## config.mk

```make
export PLATFORM = ihp-sg13g2
export DESIGN_NAME = systolic_feeder_flat
export DESIGN_NICKNAME = d
export VERILOG_FILES = /design/src/rtl/systolic_feeder_if.sv /design/src/rtl/systolic_feeder.sv /design/src/flat_wrapper.sv
export SDC_FILE = /design/constraint.sdc
export NUM_CORES = 1
export LEC_CHECK = 0
export BUFFER_PORTS_ARGS = -buffer_cell sg13g2_buf_2
export CELL_PAD_IN_SITES_DETAIL_PLACEMENT = 2
export CELL_PAD_IN_SITES_GLOBAL_PLACEMENT = 2
export CORE_UTILIZATION = 37
export DETAILED_ROUTE_END_ITERATION = 12
export PLACE_DENSITY = 0.75
export RECOVER_POWER = 50
export SETUP_SLACK_MARGIN = 0.1
export SYNTH_ARGS = -nofsm -noshare
export SYNTH_HDL_FRONTEND = slang
export SYNTH_SLANG_ARGS = --single-unit
export TNS_END_PERCENT = 50
```

## constraint.sdc

```tcl
create_clock -name clk_in -period 3.15 [get_ports clk_in]
set_input_delay 0 -clock clk_in [delete_from_list [all_inputs] [get_ports clk_in]]
set_output_delay 0 -clock clk_in [all_outputs]
set_load 0.02 [all_outputs]
```

## src/rtl/systolic_feeder_if.sv

```systemverilog
// Bundle between the tile loader / sequencer and the systolic feeder:
// the vector write handshake, the stream request and the array-facing outputs.
interface systolic_feeder_if #(
  parameter int width = 8,
  parameter int row   = 4,
  parameter int depth = 16
);
  logic                          wr_valid;
  logic [row-1:0][width-1:0]     wr_data;
  logic                          wr_ready;
  logic                          start;
  logic [row-1:0][width-1:0]     feature_out;
  logic [row-1:0]                en_out;
  logic [$clog2(depth+1)-1:0]    fill;
  logic                          busy;
  logic                          done;

  modport master (
    output wr_valid, wr_data, start,
    input  wr_ready, feature_out, en_out, fill, busy, done
  );

  modport slave (
    input  wr_valid, wr_data, start,
    output wr_ready, feature_out, en_out, fill, busy, done
  );
endinterface

```

## src/rtl/systolic_feeder.sv

```systemverilog
// Feature-path feeder for the systolic array: buffers up to `depth` vectors,
// then streams them with a diagonal skew (lane r lags lane 0 by r cycles).
module systolic_feeder #(
  parameter int width = 8,
  parameter int row   = 4,
  parameter int depth = 16
) (
  input  logic             clk_in,
  input  logic             rst_in,
  systolic_feeder_if.slave bus
);
  localparam int pw = $clog2(depth);
  localparam int fw = $clog2(depth + 1);
  localparam int cw = (row > 2) ? $clog2(row - 1) : 1;
  localparam logic [fw-1:0] fill_max   = fw'(depth);
  localparam logic [cw-1:0] drain_last = cw'((row > 1) ? row - 2 : 0);

  typedef enum logic [1:0] {IDLE, STREAM, DRAIN, DONE} state_t;
  typedef logic [row-1:0][width-1:0] vec_t;

  state_t        state, state_next;
  vec_t          mem [depth];
  vec_t          rd_vec;
  vec_t          lane_data;
  logic [row-1:0] lane_en;
  logic [pw-1:0] wr_ptr, rd_ptr;
  logic [fw-1:0] fill;
  logic [cw-1:0] drain_cnt;
  logic          wr_ready, wr_accept, issue, rd_stop, clear;

  assign wr_ready = (state == IDLE) && (fill < fill_max) && !bus.start && !rst_in;
  assign rd_vec   = mem[rd_ptr];
  // All vectors issued once the pointer reaches fill, or wraps for a full buffer.
  assign rd_stop  = ({1'b0, rd_ptr} == fill) || (rd_ptr == '0);

  // State register.
  // NOTE: sequential state uses non-blocking assignments so every flop samples
  // pre-edge values regardless of block ordering.
  always_ff @(posedge clk_in or posedge rst_in) begin
    if (rst_in) state <= IDLE;
    else        state <= state_next;
  end

  // Next-state and control decode; vector 0 is issued on the start edge so
  // lane 0 presents it in the very next cycle.
  always_comb begin
    // NOTE: every output of this block gets a default first, so no path
    // through the case can leave one unassigned and infer a latch.
    state_next = state;
    issue      = 1'b0;
    clear      = 1'b0;
    wr_accept  = bus.wr_valid && wr_ready;
    unique case (state)
      IDLE: begin
        if (bus.start) begin
          if (fill != '0) begin
            state_next = STREAM;
            issue      = 1'b1;
          end else begin
            state_next = DONE;
          end
        end
      end
      STREAM: begin
        if (rd_stop) state_next = (row > 1) ? DRAIN : DONE;
        else         issue      = 1'b1;
      end
      DRAIN: begin
        if (drain_cnt == drain_last) state_next = DONE;
      end
      DONE: begin
        clear      = 1'b1;
        state_next = IDLE;
      end
      default: state_next = IDLE;
    endcase
  end

  // Pointers, occupancy and drain counter.
  always_ff @(posedge clk_in or posedge rst_in) begin
    if (rst_in) begin
      wr_ptr    <= '0;
      rd_ptr    <= '0;
      fill      <= '0;
      drain_cnt <= '0;
    end else begin
      if (clear) begin
        wr_ptr <= '0;
        rd_ptr <= '0;
        fill   <= '0;
      end else begin
        if (wr_accept) begin
          wr_ptr <= wr_ptr + pw'(1);
          fill   <= fill + fw'(1);
        end
        if (issue) rd_ptr <= rd_ptr + pw'(1);
      end
      drain_cnt <= (state == DRAIN) ? drain_cnt + cw'(1) : '0;
    end
  end

  // Vector storage.
  // NOTE: the buffer array has no reset; stale contents are unreachable
  // because fill and the pointers are cleared, and a resettable RAM would
  // force it into flops.
  always_ff @(posedge clk_in) begin
    if (wr_accept) mem[wr_ptr] <= bus.wr_data;
  end

  // Skew pipeline: lane r is a (r+1)-deep shift register of data and valid.
  for (genvar r = 0; r < row; r++) begin : g_lane
    logic [width-1:0] sd [r+1];
    logic [r:0]       sv;

    // Shift element r of the issued vector down this lane.
    always_ff @(posedge clk_in or posedge rst_in) begin
      if (rst_in) begin
        sv <= '0;
        for (int s = 0; s <= r; s++) sd[s] <= '0;
      end else begin
        sv[0] <= issue;
        sd[0] <= rd_vec[r];
        for (int s = 1; s <= r; s++) begin
          sv[s] <= sv[s-1];
          sd[s] <= sd[s-1];
        end
      end
    end

    assign lane_en[r]   = sv[r];
    assign lane_data[r] = sv[r] ? sd[r] : '0;
  end

  assign bus.wr_ready    = wr_ready;
  assign bus.feature_out = lane_data;
  assign bus.en_out      = lane_en;
  assign bus.fill        = fill;
  assign bus.busy        = (state == STREAM) || (state == DRAIN);
  assign bus.done        = (state == DONE);
endmodule

```

## src/flat_wrapper.sv

```systemverilog
// flat-port wrapper written by rule: the top's interface ports become plain ports
module systolic_feeder_flat 
#(
  parameter int width = 8,
  parameter int row   = 4,
  parameter int depth = 16
)
  (clk_in, rst_in, bus_wr_valid, bus_wr_data, bus_start, bus_wr_ready, bus_feature_out, bus_en_out, bus_fill, bus_busy, bus_done);
  systolic_feeder_if #(.width(width), .row(row), .depth(depth)) bus_i ();
  input  logic clk_in;
  input  logic rst_in;
  input wire logic [$bits(bus_i.wr_valid)-1:0] bus_wr_valid;
  input wire logic [$bits(bus_i.wr_data)-1:0] bus_wr_data;
  input wire logic [$bits(bus_i.start)-1:0] bus_start;
  output wire logic [$bits(bus_i.wr_ready)-1:0] bus_wr_ready;
  output wire logic [$bits(bus_i.feature_out)-1:0] bus_feature_out;
  output wire logic [$bits(bus_i.en_out)-1:0] bus_en_out;
  output wire logic [$bits(bus_i.fill)-1:0] bus_fill;
  output wire logic [$bits(bus_i.busy)-1:0] bus_busy;
  output wire logic [$bits(bus_i.done)-1:0] bus_done;
  assign bus_i.wr_valid = bus_wr_valid;
  assign bus_i.wr_data = bus_wr_data;
  assign bus_i.start = bus_start;
  assign bus_wr_ready = bus_i.wr_ready;
  assign bus_feature_out = bus_i.feature_out;
  assign bus_en_out = bus_i.en_out;
  assign bus_fill = bus_i.fill;
  assign bus_busy = bus_i.busy;
  assign bus_done = bus_i.done;
  systolic_feeder #(.width(width), .row(row), .depth(depth)) u_core (.clk_in(clk_in), .rst_in(rst_in), .bus(bus_i));
endmodule
```

Word level (Yosys, flattened, before mapping)
Memories as Yosys holds them, arrays and structs flattened. A register that Yosys moved wholly into a read port is not among the register bits.
Index checks and enable logic that the tools add are counted.
- output and inout bits: 44
- register bits: 75
- bits of input ports: 36
- memories: 1
- memory bits (writable): 512
- memory list (name ; words ; bits a word ; read ports ; clocked after memory_dff ; write ports ; RTL line ; RTL):
    u_core.mem ; 16 ; 32 ; 1 ; 1 ; 1 ; systolic_feeder.sv:22 ; vec_t mem [depth];
- eq/ne operators: 8
- reductions and logical operators: 14
- add/sub/neg operators: 4
- order comparisons: 1
- multiplexer cells: 23
- operators by type and width (kind ; count):
    8-bit 2-to-1 mux ; 4
    4-bit 2-to-1 mux ; 4
    2-bit 2-to-1 mux ; 5
    5-bit 2-to-1 mux ; 2
    4-bit by 1-bit adder with 4-bit output (second input constant) ; 2
    2-bit case mux with 4 select lines ; 1
    2-bit == test (second input constant) ; 3
    1-bit 2-to-1 mux ; 6
    5-bit by 1-bit adder with 5-bit output (second input constant) ; 1
    4-bit by 5-bit == test with 1-bit output ; 1
    5-bit < comparator (second input constant) ; 1
    5-bit nonzero test ; 1
    1-bit logical AND ; 4
    4-bit logical NOT ; 1
    2-bit by 1-bit != test with 1-bit output (second input constant) ; 2
    2-bit nonzero test ; 2
    3-bit AND reduction ; 1
    2-bit by 1-bit adder with 2-bit output (second input constant) ; 1
    2-bit by 1-bit == test with 1-bit output (second input constant) ; 1
    1-bit logical NOT ; 2
    2-bit logical NOT ; 1
    1-bit logical OR ; 2
    2-bit != test (second input constant) ; 1
    1-bit case mux with 2 select lines ; 1

Logic depth before layout (Yosys ltp)
Gate-level depths: netlist (run 1).
- word-level depth: 7
- mapped depth: 10
- gate-level depth less buffers: 5

Worst setup path before layout (run 1)
Ideal clock, no wire load.
- path type: input port to flip-flop
- start point: input port rst_in
- end point: memory u_core.mem[7][10] (netlist bit)
- path buffers: 4
- path slack: 0.422 ns
- stages: 9
- data arrival time: 2.606 ns
- cell sequence: inv_1 > and3_2 > buf_8 > nand3_1 > buf_4 > nor2_2 > buf_4 > buf_8 > mux2_1
- longest elaborated chain between the ends: 5
- ends and longest elaborated chain (item ; RTL line ; RTL):
    start: declaration ; flat_wrapper.sv:11 ; input logic rst_in;
    1-bit logical NOT ; systolic_feeder.sv:31 ; assign wr_ready = (state == IDLE) && (fill < fill_max) && !bus.start && !rst_in;
    1-bit logical AND ; systolic_feeder.sv:31 ;
    1-bit logical AND ; systolic_feeder.sv:52 ; wr_accept = bus.wr_valid && wr_ready;
    1-bit 2-to-1 mux ; systolic_feeder.sv:107 ; if (wr_accept) mem[wr_ptr] <= bus.wr_data;
    1-bit 2-to-1 mux (implied by the code) ; systolic_feeder.sv:107 ;
    end: declaration ; systolic_feeder.sv:22 ;
Every way passes these cells.

Final worst setup path (run 1)
- start point: register u_core.state[1]
- end point: memory u_core.mem[4][21] (netlist bit)
- longest elaborated chain between the ends: 7
- ends and longest elaborated chain (item ; RTL line ; RTL):
    start: declaration ; systolic_feeder.sv:21 ; state_t state, state_next;
    start signal: assignment ; systolic_feeder.sv:41 ; else state <= state_next;
    2-bit logical NOT ; systolic_feeder.sv:31 ;
    1-bit logical AND (3 in a row) ; systolic_feeder.sv:31 ;
    1-bit logical AND ; systolic_feeder.sv:52 ;
    1-bit 2-to-1 mux ; systolic_feeder.sv:107 ;
    1-bit 2-to-1 mux (implied by the code) ; systolic_feeder.sv:107 ;
Every way passes these cells.

==> results of run 1 <==
==> final cells by class <==
cell class,instances,share of cell area
inverter,8,0.0007567
timing repair buffer,330,0.04833
clock buffer,98,0.07686
multi-input combinational,795,0.2877
tie,512,0.06457
sequential,613,0.5218
==> metal layers <==
layer / vias to the layer above / share of wire / global-route usage
Metal1: 7520 / - / -
Metal2: 6876 / 0.55 / 0.1936
Metal4: 2 / 0.012 / 0.0004192
Metal3: 63 / 0.43 / 0.1230
Metal5: - / 0 / 0
==> critical path, cell delays in order, from the launching register on <==
cell	delay, ps
dfrbpq_1	230
nor4_1	250
and2_1	160
nand2_1	170
nor4_1	810
buf_1	520
mux2_1	260
==> final timing paths <==
check	startpoint	to	cells past startpoint
worst max-delay path	u_core.state[1]	u_core.mem[4][21]	6
worst max register to register	u_core.state[1]	u_core.mem[4][21]	6
max in group asynchronous	rst_in	u_core.g_lane[3].sd[0]	8
worst min-delay path	bus_wr_data[18]	u_core.mem[3][18]	3
min in group asynchronous	rst_in	u_core.state[1]	3
worst min register to register	u_core.g_lane[3].sd[22]	u_core.g_lane[3].sd[14]	0
==> cells by family (layout without fill, tap and decap cells) <==
logic type      count (synthesis)  in the layout  share of synthesized area
mux                           673            673                     0.3132
buf+inv                       199            436                    0.05154
compound gates                 18             18                   0.003542
simple gates                   93             93                    0.01771
other cells                     1            512                  0.0001476
xor+xnor                       11             11                   0.003247
flops                         613            613                     0.6106
==> layout by cell type (no fill, tap or decap), drive strengths merged, types with 3 or more instances in the layout <==
master and count:
dfrbpq 613, mux2 513, tiehi 512, buf 394, mux4 160, and2 34
dlygate4sd3 34, nor2 23, xnor2 9, nand2 9, inv 8, a21oi 8
o21ai 8, nor4 6, nand2b 5, nand3 5, or2 3
==> state kept, by name (all words and copies together) (netlist names) <==
name,flops
u_core.g_lane.sd,80
u_core.state,2
u_core.bus.fill,5
u_core.rd_ptr,4
u_core.wr_ptr,4
u_core.g_lane.sv,4
u_core.mem,512
u_core.drain_cnt,2
==> timing repair <==
| action | in CTS | in global routing |
|---|---|---|
| setup endpoints to repair | 0 | 0 |
| hold buffers | 34 | 0 |
| endpoints found under the hold margin | 174 | 0 |
==> through the flow <==
stage	total power, mW	util	instance area, um2
after floorplan	14.19	-	52890
after global placement	14.67	0.3988	52720
after detailed placement	14.73	0.3988	52720
after CTS	21.58	0.4364	57700
after global routing	22.05	0.4353	57550
final	21.46	0.4353	57550
==> power groups by stage <==
stage / clock (mW) / sequential, mW / combinational [mW]
detailed placement: 0 / 12.3 / 2.45
CTS: 6.88 / 12.2 / 2.50
global route: 7.16 / 12.3 / 2.64
global placement: 0 / 12.3 / 2.42
finish: 6.81 / 12.2 / 2.46
floorplan: 0 / 12.2 / 2.04
==> metrics.yaml, run 1 <==
die:
  core_area_um2: 132200
  n_tap_cell: 0
  start_util: 0.3720
  die_w_um: 399.6
  dieArea_um2: 159700
  io_pins: 80
  die_h_um: 399.6
  rows: 96
yosys:
  synth-warning-count: 1
  avgSynthCellArea_um2: 30.59
  yosysMostFrequentCell: "dfrbpq_1"
  synth_top_area_frac: 0.6106
  synth_seq_cells: 613
  ys.flop_type: "dfrbpq_1"
  syn_area_um2: 49180
  synth_cell_types: 31
  yosys.area.top_type: "dfrbpq_1"
  syn-instance-count: 1608
  netlist_top_cells_count: "dfrbpq_1, mux2_1, mux4_1, buf_1, buf_8"
  yosysSeqAreaShare: 0.6106
  synth_area_leaders: "dfrbpq_1, mux2_1, mux4_1, buf_8, buf_1"
clock_tree:
  cts_resized: 0
  cts_tree: "built"
  cts_buffers: 94
  cts_root_buffer: "buf_16"
  cts_setup_buffers: 0
  clk_path_buf_depth: 3
  cts_max_level: 4
  path_clk_slew_ps: 30
  clk_latency_ps: 340
  clkSinkCount: 613
route:
  drc: 0
  route.metal3.wl_mm: 40.97
  viasPerCell: 6.138
  routed_wl_mm: 94.49
  wl_metal2_mm: 52.38
  drt_pre_antenna_iters: 4
  wl_metal4_mm: 1.134
  wl_per_cell_um: 40.10
  vias: 14460
  drt-initial-drc-count: 569
  ant_nets: 0
worst_setup_path:
  worst_setup_path_end_kind: "register"
  start_kind: "register"
  crit_type: "reg2reg"
  r2r_slack_ps: 630
  crit_fanout: 8
  cp.required_ps: 3360
  worstPathArrival_ps: 2730
global_routing:
  grt_pass1_wl_mm: 141.2
  grt_pass1_vias: 16890
  grt_use_total: 0.07764
  antenna_found_initial: 1
  grt_max_degree: 17
  grt_overflow_total: 0
flow_run:
  maxCapViolCount: 0
cells_and_area:
  syn_to_final_growth_pct: 17.01
  drive_above_1_share: 0.05857
  antennaDiodeCount: 0
  stdcell_count: 2356
  seq_area_um2: 30030
  multi_input_area_um2: 16550
  final_nets: 2390
  fillers: 7671
pwr:
  p_leak_nw: 5016
  pwr-share-comb: 0.115
  swShare: 0.1623
  power_density_nw_per_um2: 372.9
  p_clk_frac: 0.317
  vdd_drop_max_mv: 3.972
  intPower_mw: 17.97
  netSwitchingPower_mw: 3.483
  p_seq_frac: 0.568
sta:
  setup_violations: 0
  finalSetupTns_ps: 0
  fin_crit_sh: 0.8010
  min_period_ps: 2523
  fin_skew_ps: 8.074
  rsz0062_at_grt: "no"
  setup_ws_ps: 626.8
  slew_headroom: 0.6123
  drv_fanout: 1
  worst_pin_slew_ps: 972.0
  max_freq_mhz: 396.3
  slew_viol_final: 0
  hold_violations: 0
  hold-worst-slack_ps: 86.14
worst_hold_path:
  hp-class: "in2reg"
placement:
  place_ws_ps: 647.2
  gp_congestion: 0.4494
  placedCellCount: 2224
  portBuffers: 79
  place_hpwl_mm: 68.76
run_status:
  status: "finished, violations left"
  violations: "max-fanout violations"
Note: power is estimated with default switching activity, not from simulation.
==> inputs of run 2 (changes only) <==
- clock period: 3.15 -> 2.35 ns (I/O delays scaled with it)
==> run 2 against run 1 <==
Compared with the run above:
- the flow still finishes with violations (max-fanout violations)
- routed wire length rose by 1.2%
- fmax increased by 20%
- core utilization up 0.16 points
- clock skew grew 2.7 ps
- clock power up 34%
- worst setup slack got worse by 380 ps
- critical endpoint is now u_core.g_lane[2].sd[19]
==> metrics.yaml, run 2 (synthesis gave the netlist of run 1 again) <==
run_status:
  status: "finished, violations left"
  violations: "max-fanout violations"
pwr:
  p_clk_frac: 0.317  # about the same
  netSwitchingPower_mw: 4.750  # +36%
  power_density_nw_per_um2: 499.5  # +34%
  pwr-share-comb: 0.116  # about the same
  vdd_drop_max_mv: 23.32  # +490%
  swShare: 0.1647  # +0.002387
  p_seq_frac: 0.567  # about the same
  p_leak_nw: 5000  # -0.31%
  intPower_mw: 24.10  # +34%
sta:
  slew_headroom: 0.7332  # +0.1208
  drv_fanout: 1  # unchanged
  max_freq_mhz: 474.8  # +20%
  fin_skew_ps: 10.78  # +2.706 ps
  hold_violations: 0  # unchanged
  finalSetupTns_ps: 0  # unchanged
  fin_crit_sh: 0.8962  # +0.09522
  slew_viol_final: 0  # unchanged
  min_period_ps: 2106  # -417.1 ps
  rsz0062_at_grt: "no"
  setup_violations: 0  # unchanged
  worst_pin_slew_ps: 669.0  # -303.0 ps
worst_setup_path:
  r2r_slack_ps: 240  # -380 ps
  cp.required_ps: 2560  # -800 ps
  worst_setup_path_end_kind: "register"
  crit_buf_inv: 3  # +2
  worstPathArrival_ps: 2310  # -420 ps
  cp.depth: 5  # -1
  crit_type: "reg2reg"
  crit_end: "u_core.g_lane[2].sd[19]"
  start_kind: "register"
  crit_top_cell: "buf_1"
  cpLargestDelayFamily: "buffers and inverters"
  ff2ff_path_depth: 5  # -1
  crit_path_cell_trace: "buf_1 > buf_1 > buf_1 > mux4_1 > mux4_1"
  crit_fanout: 8  # unchanged
  cpMaxStageDelayCell: "dfrbpq_1"
  r2r_start: "u_core.rd_ptr[1]"
  startpoint: "u_core.rd_ptr[1]"
  max_stage_delay_ps: 390  # -420 ps
  reg2reg_to: "u_core.g_lane[2].sd[19]"
die:
  core_area_um2: 132200  # unchanged
  n_tap_cell: 0  # unchanged
  die_w_um: 399.6  # unchanged
  dieArea_um2: 159700  # unchanged
  rows: 96  # unchanged
  die_h_um: 399.6  # unchanged
  io_pins: 80  # unchanged
  start_util: 0.3720  # unchanged
clock_tree:
  clk_path_buf_depth: 3  # unchanged
  cts_buffers: 94  # unchanged
  cts_setup_buffers: 0  # unchanged
  holdBufCountCts: 34  # unchanged
  cts_tree: "built"
  clkSinkCount: 613  # unchanged
  clk_latency_ps: 340  # about the same
  path_clk_slew_ps: 20  # about the same
  cts_max_level: 4  # unchanged
  cts_root_buffer: "buf_16"
  cts_resized: 0  # unchanged
route:
  routed_wl_mm: 95.64  # +1.2%
  vias: 14560  # +0.68%
  wl_per_cell_um: 40.29  # +0.45%
  drc: 0  # unchanged
  drt_pre_antenna_iters: 4  # unchanged
  ant_nets: 0  # unchanged
  drt-initial-drc-count: 654  # +15%
  viasPerCell: 6.133  # about the same
global_routing:
  grt_overflow_total: 0  # unchanged
  grt_pass1_wl_mm: 142.6  # +0.95%
  grt_pass1_vias: 16960  # +0.43%
  grt_max_degree: 17  # unchanged
  antenna_found_initial: 0  # -1
  grt_use_total: 0.07840  # +0.0007607
cells_and_area:
  fin_util: 0.4369  # +0.001592
  largest_reg_flops: 512  # unchanged
  regMostFlops: "u_core.mem"
  fillers: 7685  # +0.18%
  drive_above_1_share: 0.06824  # +0.009665
  final_cell_mix: "dfrbpq_1, mux2_1, tiehi"
  reg_top3: "u_core.mem: 512 flops, u_core.g_lane.sd: 80 flops, u_core.bus.fill: 5 flops"
  syn_to_final_growth_pct: 17.44
  final_nets: 2408  # +0.75%
  antennaDiodeCount: 0  # unchanged
  postLayoutCellArea_um2: 57760  # +0.37%
  mostFrequentLayoutCell: "dfrbpq_1"
placement:
  gp_congestion: 0.4495  # about the same
  place_hpwl_mm: 70.43  # +2.4%
  placed_cell_area_um2: 52910  # +0.37%
  portBuffers: 79  # unchanged
worst_hold_path:
  hold-path-cell-count: 3  # unchanged
  hp-class: "in2reg"
flow_run:
  maxCapViolCount: 0  # unchanged
-- run 2: cell count changes in the layout (fill, tap and decap cells not counted) --
cell / before / now
and3_2: 0 / 1
nor2_2: 0 / 10
buf_2: 39 / 50
buf_4: 1 / 2
buf_1: 256 / 261
buf_8: 1 / 2
and3_1: 1 / 0
nor2_1: 23 / 13
-- run 2: worst reg2reg max path: cells and delay by family (launching register included) --
family,cells,stage delay [ps]
mux,2,530
buf+inv,3,1080
flops,1,390
-- run 2: worst min-delay path by stage --
stage	startpoint	slack, ps	endpoint
after floorplan	bus_start	150	bus_wr_ready
after global placement	u_core.g_lane[3].sd[12]	180	u_core.g_lane[3].sd[4]
after detailed placement	u_core.g_lane[1].sd[9]	190	u_core.g_lane[1].sd[1]
after CTS	bus_wr_data[19]	20	u_core.mem[1][19]
after global routing	bus_wr_data[19]	30	u_core.mem[1][19]
final	bus_wr_data[19]	60	u_core.mem[8][19]
-- run 2: routing by layer --
metal,track usage,wire (um),vias up,part of all wire
Metal1,-,-,7577,-
Metal4,0.0001048,298,0,0.0031
Metal3,0.1277,42330,63,0.44
Metal5,0,0,-,0
Metal2,0.1914,53010,6919,0.55
-- run 2: power groups by stage --
stage / Clock [mW] / Sequential, mW / Combinational (mW)
2_1_floorplan: 0 / 16.3 / 2.74
3_3_place_gp: 0 / 16.4 / 3.29
3_5_place_dp: 0 / 16.5 / 3.31
4_1_cts: 9.25 / 16.4 / 3.38
5_1_grt: 9.63 / 16.5 / 3.58
6_report: 9.15 / 16.4 / 3.34
-- run 2: cell type report --
type / instances / area [um2] / share of cell area
Timing Repair Buffer: 348 / 2956 / 0.05117
Inverter: 8 / 43.55 / 0.0007539
Sequential cell: 613 / 30030 / 0.5199
Tie cell: 512 / 3716 / 0.06433
Clock buffer: 98 / 4424 / 0.07658
Multi-Input combinational cell: 795 / 16590 / 0.2872
-- run 2: stage by stage --
stage	cells	setup slack (ps)	total power, mW	hold slack (ps)
2_1_floorplan	2119	460.5	19.02	147.5
3_3_place_gp	2242	360.1	19.73	184.4
3_5_place_dp	2242	297.3	19.81	185.3
4_1_cts	2374	304.9	29.01	21.63
5_1_grt	2374	78.22	29.66	33.67
6_report	2374	243.8	28.85	55.67
==> inputs of run 3 (changes only) <==
==> constraint.sdc (replaced) <==
create_clock -name clk_in -period 2.35 [get_ports clk_in]
set_input_delay 0.5875 -clock clk_in [delete_from_list [all_inputs] [get_ports clk_in]]
set_output_delay 0.5875 -clock clk_in [all_outputs]
set_load 0.02 [all_outputs]
==> run 3 against run 2 <==
Compared with the run above:
- first-iteration DRC count shrank 17%
- total power is essentially flat
- register-to-register slack gained 150 ps
- largest power group unchanged
- the flow still finishes with violations (max-fanout violations)
- non-clock buffer count shrank 24
- clock-buffer cell count is the same
- critical path type is now in2reg
- clock skew is essentially flat
- critical path depth grew 2
- highest routed layer unchanged
- sequential power is essentially flat
- combinational power is essentially flat
- worst setup slack gained 56 ps
- cell area shrank 0.54%
- fmax grew 2.7%
==> metrics.yaml, run 3 (synthesis gave the netlist of run 1 again) <==
placement:
  place_ws_ps: 0.3091  # -297.0 ps
  portBuffers: 79  # unchanged
  place_hpwl_mm: 69.85  # -0.82%
  gp_congestion: 0.4511  # +0.36%
cells_and_area:
  drive_above_1_share: 0.08468  # +0.01644
  regMostFlops: "u_core.mem"
  syn_to_final_growth_pct: 16.81
  reg_top3: "u_core.mem: 512 flops, u_core.g_lane.sd: 80 flops, u_core.bus.fill: 5 flops"
  fin_util: 0.4345  # -0.002360
  mostFrequentLayoutCell: "dfrbpq_1"
  antennaDiodeCount: 0  # unchanged
  final_nets: 2384  # -1.0%
  final_cell_mix: "dfrbpq_1, mux2_1, tiehi"
  largest_reg_flops: 512  # unchanged
run_status:
  status: "finished, violations left"
  violations: "max-fanout violations"
sta:
  slew_viol_final: 0  # unchanged
  min_period_ps: 2050  # -55.94 ps
  setup_violations: 0  # unchanged
  rsz0062_at_grt: "no"
  setup_ws_ps: 299.8  # +55.94 ps
  fin_crit_sh: 0.8724  # -0.02381
  drv_fanout: 1  # unchanged
  slew_headroom: 0.7633  # +0.03011
  fin_skew_ps: 10.82  # +0.04400 ps
  worst_pin_slew_ps: 593.5  # -75.50 ps
  finalSetupTns_ps: 0  # unchanged
  max_freq_mhz: 487.8  # +2.7%
  hold_violations: 0  # unchanged
worst_setup_path:
  crit_type: "in2reg"
  crit_fanout: 8  # unchanged
  worstPathArrival_ps: 2260  # -50 ps
  cp.required_ps: 2560  # about the same
  worst_setup_path_end_kind: "register"
  start_kind: "primary input"
route:
  viasPerCell: 6.159  # +0.42%
  wl_per_cell_um: 40.09  # -0.50%
  vias: 14470  # -0.59%
  drc: 0  # unchanged
  ant_nets: 0  # unchanged
  drt_pre_antenna_iters: 4  # unchanged
  drt-initial-drc-count: 545  # -17%
  routed_wl_mm: 94.20  # -1.5%
clock_tree:
  cts_setup_buffers: 0  # unchanged
  holdBufCountCts: 0  # -100%
  cts_root_buffer: "buf_16"
  clkSinkCount: 613  # unchanged
  path_clk_slew_ps: 20  # about the same
  cts_buffers: 94  # unchanged
  clk_path_buf_depth: 3  # unchanged
  cts_tree: "built"
  cts_max_level: 4  # unchanged
  clk_latency_ps: 340  # about the same
  cts_resized: 0  # unchanged
die:
  n_tap_cell: 0  # unchanged
  dieArea_um2: 159700  # unchanged
  start_util: 0.3720  # unchanged
  core_area_um2: 132200  # unchanged
  die_w_um: 399.6  # unchanged
  rows: 96  # unchanged
  io_pins: 80  # unchanged
  die_h_um: 399.6  # unchanged
global_routing:
  grt_pass1_wl_mm: 140.2  # -1.7%
  grt_overflow_total: 0  # unchanged
  grt_max_degree: 17  # unchanged
  grt_use_total: 0.07700  # -0.001404
  antenna_found_initial: 0  # unchanged
  grt_pass1_vias: 16840  # -0.73%
pwr:
  power_density_nw_per_um2: 502.1  # +0.53%
  vdd_drop_max_mv: 12.45  # -47%
  p_leak_nw: 5014  # +0.28%
worst_hold_path:
  hp-class: "reg2reg"
flow_run:
  maxCapViolCount: 0  # unchanged
[run 3: cell count changes in the layout (fill, tap and decap cells not counted), moves of 3 or more]
cell	before	now
buf_8	2	5
buf_1	261	234
dlygate4sd3_1	34	0
buf_4	2	5
buf_2	50	80
[run 3: final timing paths]
path | startpoint | endpoint | slack [ps] | cells after the start
max in group asynchronous | rst_in | u_core.g_lane[2].sd[3] | 690 | 6
min in group asynchronous | rst_in | u_core.wr_ptr[1] | 630 | 2
worst max-delay path | rst_in | u_core.mem[7][15] | 300 | 7
worst min register to register | u_core.g_lane[2].sd[14] | u_core.g_lane[2].sd[6] | 190 | 0
worst min-delay path | u_core.g_lane[2].sd[14] | u_core.g_lane[2].sd[6] | 190 | 0
worst max register to register | u_core.state[1] | u_core.mem[4][20] | 390 | 7
[run 3: final cells by class]
cell class	count	area, um2
sequential	613	30030
tie	512	3716
multi-input combinational	795	16600
fill	7710	74760
inverter	8	43.55
clock buffer	98	4424
timing repair buffer	324	2636
[run 3: worst max-delay path, cell delays in order]
cell and delay (ps):
buf_2 60, inv_1 170, and3_2 280, nand3_1 260, nor2_2 280, buf_1 370
mux2_1 240
[run 3: metal layers]
layer	wire, um	vias to the layer above	GRT usage
Metal5	0	-	0
Metal4	556	0	0.0008121
Metal3	41120	68	0.1232
Metal2	52530	6897	0.1899
Metal1	-	7508	-
[run 3: power breakdown]
part           internal, mW  total [mW]  switching (mW)
clock network          6.02        9.16            3.13
logic                  2.08        3.34            1.26
registers              16.0        16.3           0.373
total                  24.1        28.8            4.77
[run 3: through the flow]
| stage | total power, mW | instances | instance area, um2 | hold slack [ps] |
|---|---|---|---|---|
| final | 28.85 | 2350 | 57450 | 187.7 |
| after global routing | 29.63 | 2350 | 57450 | 182.5 |
| after CTS | 28.99 | 2350 | 57630 | 150.6 |
| after detailed placement | 19.83 | 2252 | 53210 | 185.3 |
| after global placement | 19.74 | 2252 | 53210 | 183.9 |
| after floorplan | 19.02 | 2119 | 52900 | 183.6 |
